The PDK used here is ASAP7 with modified .lib files: the timing, capacitance and power values were changed, while the .lef, .gds and wire RC files are unchanged. All results below are for the modified .lib, and differ from what the original PDK gives.

[config.mk]
export PLATFORM = asap7
export DESIGN_NAME = bm_weight_collector
export DESIGN_NICKNAME = d
export VERILOG_FILES = /design/src/rtl/bm_weight_collector.sv
export SDC_FILE = /design/constraint.sdc
export NUM_CORES = 1
export LEC_CHECK = 0
export BUFFER_PORTS_ARGS = -buffer_cell BUFx2_ASAP7_75t_R
export CAP_MARGIN = 20
export CELL_PAD_IN_SITES_DETAIL_PLACEMENT = 1
export CELL_PAD_IN_SITES_GLOBAL_PLACEMENT = 1
export CORE_ASPECT_RATIO = 0.6
export CORE_MARGIN = 1.5
export CORE_UTILIZATION = 48
export CORNER = TC
export CTS_BUF_LIST = BUFx16f_ASAP7_75t_R
export DETAILED_ROUTE_END_ITERATION = 7
export PLACE_DENSITY = 0.88
export SLEW_MARGIN = 20
export SYNTH_ARGS = -nofsm -noshare
export SYNTH_HDL_FRONTEND = slang
export SYNTH_SLANG_ARGS = --single-unit
export TC_NLDM_LIB_FILES = /design/modified/asap7sc7p5t_AO_RVT_TT_nldm_211120.lib /design/modified/asap7sc7p5t_INVBUF_RVT_TT_nldm_220122.lib /design/modified/asap7sc7p5t_OA_RVT_TT_nldm_211120.lib /design/modified/asap7sc7p5t_SIMPLE_RVT_TT_nldm_211120.lib /design/modified/asap7sc7p5t_SEQ_RVT_TT_nldm_220123.lib
[constraint.sdc]
# times in ps, capacitances in fF
create_clock -name clock -period 600 [get_ports clock]
set_clock_uncertainty 15 [all_clocks]
set_input_delay 30 -clock clock [delete_from_list [all_inputs] [get_ports clock]]
set_output_delay 30 -clock clock [all_outputs]
set_load 2 [all_outputs]
[src/rtl/bm_weight_collector.sv]
// bm_weight_collector: show-ahead FIFO that gathers BM weight beats off the read-return bus.
// Optional macro BM_SEQ_CHECK_EN enables per-beat sequence-number checking.
package bm_weight_collector_pkg;
    localparam int unsigned BM_READ_WIDTH = 4;
    localparam int unsigned TOKEN_W       = 4;
    localparam int unsigned BM_SIZE_W     = 16;
    localparam logic [1:0]  TYPE_BM       = 2'd1;

    typedef logic signed [7:0]     s_weight_t;
    typedef logic [TOKEN_W-1:0]    token_t;
    typedef logic [BM_SIZE_W-1:0]  bm_size_t;

    typedef struct packed {
        logic [1:0]                     dtype;
        token_t                         token;
        logic [7:0]                     seq;
        logic [7:0]                     len;
        s_weight_t [BM_READ_WIDTH-1:0]  data;
    } ReturnData_t;
endpackage

module bm_weight_collector
    import bm_weight_collector_pkg::*;
#(
    parameter int unsigned DEPTH   = 8,
    parameter int unsigned OUT_MAX = DEPTH
) (
    input  logic                           clock,
    input  logic                           reset,
    input  logic                           pread_busValid,
    input  logic                           pread_isFeature,
    input  ReturnData_t                    data,
    input  token_t                         token,
    input  logic                           req_issue,
    input  logic                           clearReceivedBM,
    input  logic                           ren_fifo,
    output s_weight_t [BM_READ_WIDTH-1:0]  dataFifo,
    output logic                           empty_fifo,
    output logic                           can_request,
    output bm_size_t                       receivedBM,
    output logic [7:0]                     curSeq,
    output logic                           overflow_err,
    output logic                           seq_err
);
    localparam int unsigned CW = $clog2(DEPTH) + 1;
    localparam int unsigned PW = $clog2(DEPTH);
    localparam int unsigned OW = $clog2(OUT_MAX + 1);

    s_weight_t [BM_READ_WIDTH-1:0] r_mem [DEPTH];

    logic [CW-1:0] r_count;
    logic [PW-1:0] r_rd_ptr;
    logic [PW-1:0] r_wr_ptr;
    logic [OW-1:0] r_out;
    bm_size_t      r_rcv;
    logic [7:0]    r_seq;
    logic          r_empty;
    logic          r_ovf;

    logic          w_match;
    logic          w_seq_ok;
    logic          w_full;
    logic          w_accept;
    logic          w_pop;
    logic          w_overflow;
    logic          w_out_inc;
    logic          w_out_dec;
    logic [CW-1:0] w_count_nxt;
    logic [31:0]   w_sum;

    assign w_match = pread_busValid && !pread_isFeature &&
                     (data.dtype == TYPE_BM) && (data.token == token);

`ifdef BM_SEQ_CHECK_EN
    logic r_serr;
    assign w_seq_ok = (data.seq == r_seq);

    // Sticky flag for beats arriving out of order.
    always_ff @(posedge clock) begin
        if (reset || clearReceivedBM) begin
            r_serr <= 1'b0;
        end else if (w_match && !w_seq_ok) begin
            r_serr <= 1'b1;
        end
    end
    assign seq_err = r_serr;
`else
    logic w_unused_seq;
    assign w_unused_seq = ^data.seq;
    assign w_seq_ok     = 1'b1;
    assign seq_err      = 1'b0;
`endif

    // A full FIFO still takes a beat when the same cycle frees a slot.
    assign w_full     = (r_count == CW'(DEPTH));
    assign w_pop      = ren_fifo && !r_empty;
    assign w_accept   = w_match && w_seq_ok && (!w_full || ren_fifo);
    assign w_overflow = w_match && w_seq_ok && w_full && !ren_fifo;
    assign w_out_inc  = req_issue && !w_accept && (r_out != OW'(OUT_MAX));
    assign w_out_dec  = w_accept && !req_issue && (r_out != '0);

    always_comb begin
        w_count_nxt = r_count;
        if (w_accept && !w_pop) begin
            w_count_nxt = r_count + CW'(1);
        end else if (!w_accept && w_pop) begin
            w_count_nxt = r_count - CW'(1);
        end
    end

    always_ff @(posedge clock) begin
        if (reset || clearReceivedBM) begin
            r_count  <= '0;
            r_rd_ptr <= '0;
            r_wr_ptr <= '0;
            r_out    <= '0;
            r_rcv    <= '0;
            r_seq    <= '0;
            r_empty  <= 1'b1;
            r_ovf    <= 1'b0;
        end else begin
            r_count <= w_count_nxt;
            r_empty <= (w_count_nxt == '0);
            if (w_accept) begin
                r_wr_ptr <= r_wr_ptr + PW'(1);
                r_seq    <= r_seq + 8'd1;
                r_rcv    <= r_rcv + bm_size_t'(data.len);
            end
            if (w_pop) begin
                r_rd_ptr <= r_rd_ptr + PW'(1);
            end
            if (w_out_inc) begin
                r_out <= r_out + OW'(1);
            end else if (w_out_dec) begin
                r_out <= r_out - OW'(1);
            end
            if (w_overflow) begin
                r_ovf <= 1'b1;
            end
        end
    end

    // Storage is not reset; validity is tracked by the count and pointers.
    always_ff @(posedge clock) begin
        if (!reset && !clearReceivedBM && w_accept) begin
            r_mem[r_wr_ptr] <= data.data;
        end
    end

    assign w_sum        = 32'(r_count) + 32'(r_out);
    assign can_request  = (w_sum < DEPTH) && (32'(r_out) < OUT_MAX);
    assign dataFifo     = r_empty ? '0 : r_mem[r_rd_ptr];
    assign empty_fifo   = r_empty;
    assign receivedBM   = r_rcv;
    assign curSeq       = r_seq;
    assign overflow_err = r_ovf;
endmodule

[asap7_excerpts/config.mk]
# Excerpt of asap7/config.mk
# A value set with ?= is a default, which the design's own settings replace.
export DONT_USE_CELLS          = *x1p*_ASAP7* *xp*_ASAP7*
export DONT_USE_CELLS          += SDF* ICG*
export PLACE_DENSITY ?= 0.60
export MIN_ROUTING_LAYER       ?= M2
export MIN_CLK_ROUTING_LAYER   ?= M4
export MAX_ROUTING_LAYER       ?= M7
[asap7_excerpts/tech.lef]
# Excerpt of asap7/lef/asap7_tech_1x_201209.lef
LAYER M1
  TYPE ROUTING ;
  DIRECTION VERTICAL ;
  PITCH 0.036 ;
  WIDTH 0.018 ;
END M1
LAYER M2
  TYPE ROUTING ;
  DIRECTION HORIZONTAL ;
  WIDTH 0.018 ;
  PITCH 0.045 0.036 ;
END M2
LAYER M3
  TYPE ROUTING ;
  DIRECTION VERTICAL ;
  PITCH 0.036 ;
  WIDTH 0.018 ;
END M3
LAYER M4
  TYPE ROUTING ;
  DIRECTION HORIZONTAL ;
  PITCH 0.048 ;
  WIDTH 0.024 ;
END M4
LAYER M5
  TYPE ROUTING ;
  DIRECTION VERTICAL ;
  PITCH 0.048 ;
  WIDTH 0.024 ;
END M5
LAYER M6
  TYPE ROUTING ;
  DIRECTION HORIZONTAL ;
  PITCH 0.064 ;
  WIDTH 0.032 ;
END M6
LAYER M7
  TYPE ROUTING ;
  DIRECTION VERTICAL ;
  PITCH 0.064 ;
  WIDTH 0.032 ;
  TYPE ROUTING ;
  DIRECTION VERTICAL ;
END M7
# Excerpt of asap7/lef/asap7sc7p5t_28_R_1x_220121a.lef
SITE asap7sc7p5t
  CLASS CORE ;
  SIZE 0.054 BY 0.270 ;
END asap7sc7p5t
[asap7_excerpts/setRC.tcl]
# Excerpt of asap7/setRC.tcl
# Resistance in kohm and capacitance in fF, per um of wire. Final timing uses extracted values instead.
set_layer_rc -layer M2 -resistance 4.62311E-02 -capacitance 1.84542E-01
set_layer_rc -layer M3 -resistance 3.63251E-02 -capacitance 1.53955E-01
set_layer_rc -layer M4 -resistance 2.03083E-02 -capacitance 1.89434E-01
set_layer_rc -layer M5 -resistance 1.93005E-02 -capacitance 1.71593E-01
set_layer_rc -layer M6 -resistance 1.18619E-02 -capacitance 1.76146E-01
set_layer_rc -layer M7 -resistance 1.25311E-02 -capacitance 1.47030E-01
set_wire_rc -signal -resistance 3.23151E-02 -capacitance 1.73323E-01
set_wire_rc -clock -resistance 5.13971E-02 -capacitance 1.44549E-01
[asap7_excerpts/modified/cells.lib]
/* modified .lib (not the original values) */
/* Excerpt of the modified library that the flow read. Cells: for some kinds of gate, the type with
   the most instances after synthesis. Some cells of the worst setup path after synthesis are
   included. Delay tables are given for some arcs of that path, cut to the rows and columns near its
   slews and loads. Of an arc's conditions, only those that set its delay on the path are kept.
   Further tables are examples, with their first few index points only. Units and nominal
   conditions, the same in each file, are given once. Other cells, attributes and tables are
   omitted. */
/* /design/modified/asap7sc7p5t_AO_RVT_TT_nldm_211120.lib (modified) */
library (asap7sc7p5t_AO_RVT_TT_nldm_211120) {
  delay_model : table_lookup;
  capacitive_load_unit (1,ff);
  leakage_power_unit : "1pW";
  time_unit : "1ps";
  voltage_unit : "1V";
  nom_voltage : 0.7;
  lu_table_template (delay_template_7x7_x1) {
    variable_1 : input_net_transition;
    variable_2 : total_output_net_capacitance;
  }
  cell (AO21x1_ASAP7_75t_R) {
    area : 0.08748;
    leakage_power () {
      value : 93.4264;
    }
    pin (Y) {
      direction : output;
      function : "(A1 * A2) + (B)";
      max_capacitance : 46.08;
      timing () {
        related_pin : "A1";
        timing_sense : positive_unate;
        timing_type : combinational;
        cell_rise (delay_template_7x7_x1) {
          index_1 ("5, 10");
          index_2 ("0.72, 1.44");
          values ( \
            "20.1942, 24.1578", \
            "21.536, 25.4977" \
          );
        }
      }
    }
    pin (A1) {
      direction : input;
      capacitance : 0.706152;
    }
    pin (A2) {
      direction : input;
      capacitance : 0.723925;
    }
    pin (B) {
      direction : input;
      capacitance : 0.724836;
    }
  }
}
/* /design/modified/asap7sc7p5t_INVBUF_RVT_TT_nldm_220122.lib (modified) */
library (asap7sc7p5t_INVBUF_RVT_TT_nldm_211120) {
  lu_table_template (delay_template_7x7_x1) {
    variable_1 : input_net_transition;
    variable_2 : total_output_net_capacitance;
  }
  cell (BUFx2_ASAP7_75t_R) {
    area : 0.0729;
    leakage_power () {
      value : 151.433;
    }
    pin (Y) {
      direction : output;
      function : "A";
      max_capacitance : 92.16;
      timing () {
        related_pin : "A";
        timing_sense : positive_unate;
        timing_type : combinational;
        cell_rise (delay_template_7x7_x1) {
          index_1 ("5, 10");
          index_2 ("1.44, 2.88");
          values ( \
            "16.1108, 19.265", \
            "17.8019, 20.8899" \
          );
        }
      }
    }
    pin (A) {
      direction : input;
      capacitance : 0.507565;
    }
  }
  cell (INVx1_ASAP7_75t_R) {
    area : 0.04374;
    leakage_power () {
      value : 66.5064;
    }
    pin (Y) {
      direction : output;
      function : "!A";
      max_capacitance : 46.08;
      timing () {
        related_pin : "A";
        timing_sense : negative_unate;
        timing_type : combinational;
        cell_rise (delay_template_7x7_x1) {
          index_1 ("5, 10, 20");
          index_2 ("0.72, 1.44");
          values ( \
            "7.11436, 10.1365", \
            "8.96034, 11.9644", \
            "11.941, 15.7267" \
          );
        }
      }
    }
    pin (A) {
      direction : input;
      capacitance : 0.812106;
    }
  }
}
/* /design/modified/asap7sc7p5t_OA_RVT_TT_nldm_211120.lib (modified) */
library (asap7sc7p5t_OA_RVT_TT_nldm_211120) {
  lu_table_template (delay_template_7x7_x1) {
    variable_1 : input_net_transition;
    variable_2 : total_output_net_capacitance;
  }
  power_lut_template (power_template_7x7_x1) {
    variable_1 : input_transition_time;
    variable_2 : total_output_net_capacitance;
  }
  cell (OA21x2_ASAP7_75t_R) {
    area : 0.10206;
    leakage_power () {
      value : 206.274;
    }
    pin (Y) {
      direction : output;
      function : "(A1 * B) + (A2 * B)";
      max_capacitance : 92.16;
      timing () {
        related_pin : "A1";
        timing_sense : positive_unate;
        timing_type : combinational;
        cell_rise (delay_template_7x7_x1) {
          index_1 ("5, 10, 20");
          index_2 ("1.44, 2.88, 5.76");
          values ( \
            "29.6592, 34.8449, 43.8455", \
            "31.7978, 36.9799, 45.9694", \
            "36.4524, 41.5559, 50.5612" \
          );
        }
      }
      internal_power () {
        related_pin : "B";
        when : "(!A1 * A2)";
        rise_power (power_template_7x7_x1) {
          index_1 ("5, 10");
          index_2 ("1.44, 2.88, 5.76");
          values ( \
            "0.166483, 0.174528, 0.182691", \
            "0.162934, 0.170736, 0.179108" \
          );
        }
      }
    }
    pin (A1) {
      direction : input;
      capacitance : 0.554684;
    }
    pin (A2) {
      direction : input;
      capacitance : 0.584891;
    }
    pin (B) {
      direction : input;
      capacitance : 0.572654;
    }
  }
}
/* /design/modified/asap7sc7p5t_SIMPLE_RVT_TT_nldm_211120.lib (modified) */
library (asap7sc7p5t_SIMPLE_RVT_TT_nldm_211120) {
  lu_table_template (delay_template_7x7_x1) {
    variable_1 : input_net_transition;
    variable_2 : total_output_net_capacitance;
  }
  power_lut_template (power_template_7x7_x1) {
    variable_1 : input_transition_time;
    variable_2 : total_output_net_capacitance;
  }
  cell (AND2x4_ASAP7_75t_R) {
    area : 0.1458;
    pin (Y) {
      direction : output;
      function : "(A * B)";
      max_capacitance : 184.32;
      timing () {
        related_pin : "B";
        timing_sense : positive_unate;
        timing_type : combinational;
        cell_rise (delay_template_7x7_x1) {
          index_1 ("10, 20");
          index_2 ("2.88, 5.76, 11.52");
          values ( \
            "31.0755, 36.589, 46.2624", \
            "36.0007, 41.5002, 51.172" \
          );
        }
      }
    }
    pin (A) {
      direction : input;
      capacitance : 1.20693;
    }
    pin (B) {
      direction : input;
      capacitance : 1.16397;
    }
  }
  cell (AND3x1_ASAP7_75t_R) {
    area : 0.08748;
    leakage_power () {
      value : 84.6384;
    }
    pin (Y) {
      direction : output;
      function : "(A * B * C)";
      max_capacitance : 46.08;
    }
    pin (A) {
      direction : input;
      capacitance : 0.695911;
    }
    pin (B) {
      direction : input;
      capacitance : 0.652558;
    }
    pin (C) {
      direction : input;
      capacitance : 0.651702;
    }
  }
  cell (MAJx2_ASAP7_75t_R) {
    area : 0.13122;
    leakage_power () {
      value : 131.749;
    }
    pin (Y) {
      direction : output;
      function : "(A * B) + (A * C) + (B * C)";
      max_capacitance : 92.16;
      timing () {
        related_pin : "A";
        timing_sense : positive_unate;
        timing_type : combinational;
        cell_rise (delay_template_7x7_x1) {
          index_1 ("5, 10, 20");
          index_2 ("1.44, 2.88");
          values ( \
            "36.1988, 42.6222", \
            "38.6629, 45.0735", \
            "44.0662, 50.4517" \
          );
        }
      }
    }
    pin (A) {
      direction : input;
      capacitance : 0.669332;
    }
    pin (B) {
      direction : input;
      capacitance : 1.26304;
    }
    pin (C) {
      direction : input;
      capacitance : 1.07409;
    }
  }
  cell (NAND2x1_ASAP7_75t_R) {
    area : 0.08748;
    leakage_power () {
      value : 93.0602;
    }
    pin (Y) {
      direction : output;
      function : "(!A) + (!B)";
      max_capacitance : 46.08;
      timing () {
        related_pin : "A";
        timing_sense : negative_unate;
        timing_type : combinational;
        cell_rise (delay_template_7x7_x1) {
          index_1 ("5, 10, 20");
          index_2 ("0.72, 1.44");
          values ( \
            "17.9524, 23.0804", \
            "20.92, 26.2164", \
            "27.2487, 32.4453" \
          );
        }
      }
      internal_power () {
        related_pin : "B";
        rise_power (power_template_7x7_x1) {
          index_1 ("5, 10, 20");
          index_2 ("0.72, 1.44");
          values ( \
            "0.224918, 0.233865", \
            "0.21607, 0.22308", \
            "0.207316, 0.21265" \
          );
        }
      }
    }
    pin (A) {
      direction : input;
      capacitance : 1.29714;
    }
    pin (B) {
      direction : input;
      capacitance : 1.29733;
    }
  }
  cell (NOR2x1_ASAP7_75t_R) {
    area : 0.08748;
    leakage_power () {
      value : 89.4485;
    }
    pin (Y) {
      direction : output;
      function : "(!A * !B)";
      max_capacitance : 46.08;
      timing () {
        related_pin : "A";
        timing_sense : negative_unate;
        timing_type : combinational;
        cell_rise (delay_template_7x7_x1) {
          index_1 ("5, 10, 20");
          index_2 ("0.72, 1.44, 2.88");
          values ( \
            "10.5406, 13.727, 20.0043", \
            "12.2483, 15.4599, 21.7698", \
            "14.9596, 18.5332, 24.877" \
          );
        }
      }
    }
    pin (A) {
      direction : input;
      capacitance : 1.31178;
    }
    pin (B) {
      direction : input;
      capacitance : 1.33251;
    }
  }
  cell (OR3x1_ASAP7_75t_R) {
    area : 0.08748;
    leakage_power () {
      value : 89.8957;
    }
    pin (Y) {
      direction : output;
      function : "(A) + (B) + (C)";
      max_capacitance : 46.08;
    }
    pin (A) {
      direction : input;
      capacitance : 0.834028;
    }
    pin (B) {
      direction : input;
      capacitance : 0.779817;
    }
    pin (C) {
      direction : input;
      capacitance : 0.780221;
    }
  }
  cell (OR4x1_ASAP7_75t_R) {
    area : 0.10206;
    pin (Y) {
      direction : output;
      function : "(A) + (B) + (C) + (D)";
      max_capacitance : 46.08;
      timing () {
        related_pin : "D";
        timing_sense : positive_unate;
        timing_type : combinational;
        cell_fall (delay_template_7x7_x1) {
          index_1 ("20, 40");
          index_2 ("1.44, 2.88, 5.76");
          values ( \
            "76.7855, 88.3965, 107.836", \
            "82.77, 94.3223, 113.756" \
          );
        }
      }
    }
    pin (A) {
      direction : input;
      capacitance : 0.840607;
    }
    pin (B) {
      direction : input;
      capacitance : 0.778116;
    }
    pin (C) {
      direction : input;
      capacitance : 0.772366;
    }
    pin (D) {
      direction : input;
      capacitance : 0.799797;
    }
  }
  cell (OR5x1_ASAP7_75t_R) {
    area : 0.11664;
    pin (Y) {
      direction : output;
      function : "(A) + (B) + (C) + (D) + (E)";
      max_capacitance : 46.08;
      timing () {
        related_pin : "E";
        timing_sense : positive_unate;
        timing_type : combinational;
        cell_fall (delay_template_7x7_x1) {
          index_1 ("10, 20, 40, 80, 160");
          index_2 ("0.72, 1.44, 2.88");
          values ( \
            "81.893, 89.8498, 102.673", \
            "85.21, 93.176, 105.989", \
            "90.8959, 98.886, 111.68", \
            "99.427, 107.565, 120.538", \
            "110.382, 118.895, 132.254" \
          );
        }
      }
    }
    pin (A) {
      direction : input;
      capacitance : 0.728492;
    }
    pin (B) {
      direction : input;
      capacitance : 0.66223;
    }
    pin (C) {
      direction : input;
      capacitance : 0.659888;
    }
    pin (D) {
      direction : input;
      capacitance : 0.660777;
    }
    pin (E) {
      direction : input;
      capacitance : 0.713381;
    }
  }
  cell (TIELOx1_ASAP7_75t_R) {
    area : 0.04374;
    leakage_power () {
      value : 1.29136;
    }
    pin (L) {
      direction : output;
      function : "0";
    }
  }
  cell (XNOR2x2_ASAP7_75t_R) {
    area : 0.16038;
    leakage_power () {
      value : 201.056;
    }
    pin (Y) {
      direction : output;
      function : "(A * B) + (!A * !B)";
      max_capacitance : 92.16;
      timing () {
        related_pin : "B";
        timing_sense : negative_unate;
        timing_type : combinational;
        when : "!A";
        cell_rise (delay_template_7x7_x1) {
          index_1 ("20, 40");
          index_2 ("1.44, 2.88");
          values ( \
            "46.7927, 51.5192", \
            "53.8667, 58.5888" \
          );
        }
      }
    }
    pin (A) {
      direction : input;
      capacitance : 0.914296;
    }
    pin (B) {
      direction : input;
      capacitance : 0.883927;
    }
  }
  cell (XOR2x2_ASAP7_75t_R) {
    area : 0.16038;
    pin (Y) {
      direction : output;
      function : "(A * !B) + (!A * B)";
      max_capacitance : 92.16;
      timing () {
        related_pin : "B";
        timing_sense : negative_unate;
        timing_type : combinational;
        when : "A";
        cell_fall (delay_template_7x7_x1) {
          index_1 ("5, 10");
          index_2 ("1.44, 2.88");
          values ( \
            "38.0257, 42.3173", \
            "39.6811, 43.9626" \
          );
        }
      }
    }
    pin (A) {
      direction : input;
      capacitance : 0.865587;
    }
    pin (B) {
      direction : input;
      capacitance : 0.913709;
    }
  }
}
/* /design/modified/asap7sc7p5t_SEQ_RVT_TT_nldm_220123.lib (modified) */
library (asap7sc7p5t_SEQ_RVT_TT_nldm_220123) {
  lu_table_template (delay_template_7x7) {
    variable_1 : input_net_transition;
    variable_2 : total_output_net_capacitance;
  }
  power_lut_template (passive_power_template_7x1) {
    variable_1 : input_transition_time;
  }
  cell (DFFHQNx1_ASAP7_75t_R) {
    area : 0.2916;
    leakage_power () {
      value : 232.034;
    }
    pin (QN) {
      direction : output;
      function : "IQN";
      max_capacitance : 46.08;
      timing () {
        related_pin : "CLK";
        timing_sense : non_unate;
        timing_type : rising_edge;
        cell_rise (delay_template_7x7) {
          index_1 ("5, 10");
          index_2 ("0.72, 1.44");
          values ( \
            "44.0725, 48.653", \
            "45.6946, 50.2803" \
          );
        }
      }
    }
    pin (CLK) {
      direction : input;
      capacitance : 0.488978;
      internal_power () {
        when : "(!D * !QN)";
        fall_power (passive_power_template_7x1) {
          index_1 ("5, 10, 20");
          values ( \
            "0.837802, 0.832791, 0.824179" \
          );
        }
      }
    }
    pin (D) {
      direction : input;
      capacitance : 0.575587;
    }
    ff (IQN,IQNN) {
      clocked_on : "CLK";
      next_state : "!D";
    }
  }
}
(results with the modified .lib)
The excerpt's cells in the synthesized netlist
{"cell_type": "NAND2x1", "count": 397, "total_area_um2": 34.730}
{"cell_type": "DFFHQNx1", "count": 299, "total_area_um2": 87.188}
{"cell_type": "OA21x2", "count": 264, "total_area_um2": 26.944}
{"cell_type": "INVx1", "count": 184, "total_area_um2": 8.048}
{"cell_type": "BUFx2", "count": 129, "total_area_um2": 9.404}
{"cell_type": "OR3x1", "count": 82, "total_area_um2": 7.173}
{"cell_type": "AND3x1", "count": 53, "total_area_um2": 4.636}
{"cell_type": "XNOR2x2", "count": 20, "total_area_um2": 3.208}
{"cell_type": "AO21x1", "count": 16, "total_area_um2": 1.400}
{"cell_type": "OR4x1", "count": 12, "total_area_um2": 1.225}
{"cell_type": "OR5x1", "count": 11, "total_area_um2": 1.283}
{"cell_type": "NOR2x1", "count": 9, "total_area_um2": 0.787}
{"cell_type": "XOR2x2", "count": 5, "total_area_um2": 0.802}
{"cell_type": "MAJx2", "count": 5, "total_area_um2": 0.656}
{"cell_type": "AND2x4", "count": 1, "total_area_um2": 0.146}
{"cell_type": "TIELOx1", "count": 1, "total_area_um2": 0.044}
{"cell_type": "other types (19)", "count": 209, "total_area_um2": 24.524}
{"cell_type": "total", "count": 1697, "total_area_um2": 212.197}

Worst setup path after synthesis, arc by arc
OpenSTA, ideal clock, no wires.
{"block": "synth_path_start", "path_type": "input -> register", "port_arrival_ps": 30.0}
{"cell_type": "XOR2x2", "arc": "B->Y", "edges": "rise->fall", "input_slew_ps": 0.0, "load_cap_fF": 1.33, "cell_delay_ps": 36.0}
{"cell_type": "OR5x1", "arc": "E->Y", "edges": "fall->fall", "input_slew_ps": 16.5, "load_cap_fF": 1.67, "cell_delay_ps": 94.0}
{"cell_type": "OR3x1", "arc": "B->Y", "edges": "fall->fall", "input_slew_ps": 40.9, "load_cap_fF": 1.31, "cell_delay_ps": 67.9}
{"cell_type": "OR4x1", "arc": "D->Y", "edges": "fall->fall", "input_slew_ps": 29.1, "load_cap_fF": 4.23, "cell_delay_ps": 100.2}
{"cell_type": "OR5x1", "arc": "E->Y", "edges": "fall->fall", "input_slew_ps": 65.9, "load_cap_fF": 1.42, "cell_delay_ps": 104.3}
{"cell_type": "XNOR2x2", "arc": "B->Y", "edges": "fall->rise", "input_slew_ps": 38.6, "load_cap_fF": 1.16, "cell_delay_ps": 52.5}
{"cell_type": "AND2x4", "arc": "B->Y", "edges": "rise->rise", "input_slew_ps": 16.9, "load_cap_fF": 0.58, "cell_delay_ps": 30.1}
{"block": "synth_path_end", "t_arrival_ps": 515.0, "required_ps": 566.0, "slack_ps": 51.0}

(results with the modified .lib)
==> flow_summary_export.csv <==
group,metric,value,unit
clocking,htreeDepth,1,
timing,setup-tns-final,0,ps
synth,yosysSeqAreaShare,41.1,%
timing,min_period,583,ps
clocking,root_buffer,"BUFx16f",
setup_path,cp-start-kind,"flip-flop",
synth,synth_top_area_share,41.1,%
timing,setup_ws,16.7,ps
synth,syn_area,212,sq um
routing,first_iter_violations,267,
floorplan,die_height,19.3,um
routing,m2_length,1.95,mm
clocking,clk_pin_slew,20,ps
synth,yosysTopAreaCell,"DFFHQNx1",
floorplan,ioPinCount,125,
synth,syn_nets,1763,
setup_path,critPathRequiredTime,637,ps
routing,viasPerCell,7.57,
routing,ant_nets,0,
timing,setup_viol,0,
grt,track_usage,9.16,%
place,place_ws,27.9,ps
clocking,cts_buffer_depth,3,
grt,grt_max_degree,65,
timing,maxSlewViolCount,0,
clocking,cts_setup_buffers,0,
floorplan,die_area,581,sq um
timing,worst_pin_slew,225,ps
place,place_congestion,0.546,
floorplan,row_count,59,
timing,rsz0062_at_grt,"no",
routing,vias,14700,
synth,synth_common_cells,"NAND2x1, DFFHQNx1, OA21x2",
setup_path,critical_path.max_fanout,36,
routing,m4_wirelength,353,um
synth,synth_flop_cell,"DFFHQNx1",
clocking,cts_tree,"done",
floorplan,fp.dieW,30.1,um
floorplan,core,432,sq um
setup_path,critPathCaptureType,"flip-flop",
timing,relSlewSlack,29.8,%
floorplan,initial_utilization,49.1,%
clocking,clkLatencyLatePin,69,ps
power,power_density,6200,nW/um^2
grt,grt_overflow,0,
synth,syn_inst,1697,
clocking,cts_resized,0,
place,hpwlAfterDp,2.97,mm
setup_path,crit_type,"reg2reg",
cells_and_area,area_growth,8.32,%
setup_path,critPathArrivalTime,620,ps
cells_and_area,drive_gt1_share,38.7,%
timing,finalCritPeriodShare,97.2,%
routing,drc,0,
power,leakagePower,267,nW
routing,wl_per_cell,2.32,um
clocking,cts.sinks,299,
cells_and_area,final_nets,1850,
synth,ys_async_sr_fraction,0,%
routing,drt-total-wl,4.50,mm
synth,ys_ff_latch,299,
grt,grt_pass1_wl,7.09,mm
cells_and_area,diodes,0,
synth,synth_cell_types,35,
place,io_buffers,115,
timing,fmax,1710,MHz
synth,synthMostInstantiatedCell,"NAND2x1",
grt,grt_pass1_vias,13900,
routing,dr.pass1.iters,4,
synth,yosys_warnings,1,
routing,m3_length,2.08,mm
clocking,cts_inserted_buffers,17,
hold_path,hp-class,"in2reg",
timing,final_hold_viol_count,0,
job,drv_cap,0,
status,status,"completed",
power,ir_worst_vdd,0.00284,V
synth,synth_area_leaders,"DFFHQNx1, NAND2x1, OA21x2, OA211x2, BUFx2",
synth,avgSynthCellArea,0.125,sq um
[layer usage]
layer,share of wire [%],global-route usage [%]
M7,0,0
M6,0,0
M3,46,17.9
M4,7.8,1.67
M2,43,23.7
M5,2.5,1.32
[power by group]
| part | switching [W] | leakage, nW | internal, W |
|---|---|---|---|
| logic | 0.0000251 | 192 | 0.0000278 |
| registers | 0.00000370 | 64.3 | 0.000868 |
| clock network | 0.000209 | 10.8 | 0.000291 |
| total | 0.000238 | 267 | 0.00119 |
[critical path: stages (launching register included)]
cell and delay, ps:
DFFHQNx1 69, AND3x1 55, AND3x1 57, OR3x1 81
BUFx6f 34, OR4x1 78, BUFx3 29, BUFx6f 28
NAND2x1 48, OA21x2 41
[stage by stage]
step / util [%] / hold slack [ps] / cell area (sq um) / cells / power [W]
floorplan: - / 35.3 / 212 / 1697 / 0.000929
global placement: 51.2 / 51.7 / 221 / 1881 / 0.000948
detailed placement: 51.2 / 52.8 / 221 / 1881 / 0.000949
CTS: 53.2 / 2.04 / 230 / 1939 / 0.00143
global route: 53.2 / 2.41 / 230 / 1939 / 0.00145
finish: 53.2 / 2.95 / 230 / 1939 / 0.00143
[state kept, by name, summed over array words and instances (netlist names), named ones only]
register / count
r_mem: 256
receivedBM: 16
curSeq: 8
r_count: 4
r_out: 4
r_rd_ptr: 3
r_wr_ptr: 3
empty_fifo: 1
overflow_err: 1
[final cells by class]
| class | instances | area (sq um) |
|---|---|---|
| clock buffers | 18 | 5.77 |
| clock inverters | 8 | 0.481 |
| fillers | 2935 | 202 |
| inverters | 184 | 8.08 |
| multi-input cells | 1080 | 107 |
| flip-flops and latches | 299 | 87.2 |
| well taps | 148 | 4.32 |
| tie cells | 1 | 0.0437 |
| repair buffers | 201 | 16.8 |
[cell families after synthesis]
family | count (synthesis) | share of synthesized area (%)
simple gates | 605 | 25.4
compound gates | 444 | 22.8
buf+inv | 317 | 8.39
flops | 299 | 41.1
xor+xnor | 25 | 1.89
fa+ha+maj | 6 | 0.405
other cells | 1 | 0.0206
[path summary, 6_finish.rpt]
check                                     from              to  slack [ps]  cells past startpoint
worst min register to register  receivedBM[14]  receivedBM[14]          53                      1
worst max-delay path                r_count[1]    r_mem[0][19]          17                      9
worst max register to register      r_count[1]    r_mem[0][19]          17                      9
worst min-delay path                  data[32]   receivedBM[0]           3                      3
[repair_timing]
| item | CTS | global route |
|---|---|---|
| endpoints found under the hold margin | 256 | 0 |
| endpoints found under the setup margin | 0 | 0 |
| hold buffers | 32 | 0 |
[cell usage in the layout (no fill, tap or decap), drive strengths merged]
master,Yosys,final
AND2,26,26
AND3,53,53
AND4,2,2
AND5,3,3
AO21,16,16
AO22,2,2
AO221,3,3
AO31,2,2
AO32,2,2
AOI21,3,3
AOI211,2,2
BUF,133,219
DFFHQN,299,299
FA,1,1
INV,184,192
MAJ,5,5
NAND2,397,397
NAND3,3,3
NOR2,9,9
NOR3,2,2
OA21,264,264
OA211,135,135
OA22,1,1
OA222,1,1
OA31,3,3
OAI21,10,10
OR2,5,5
OR3,82,82
OR4,12,12
OR5,11,11
TIELO,1,1
XNOR2,20,20
XOR2,5,5
No activity file was read; power rests on OpenSTA's default activity.
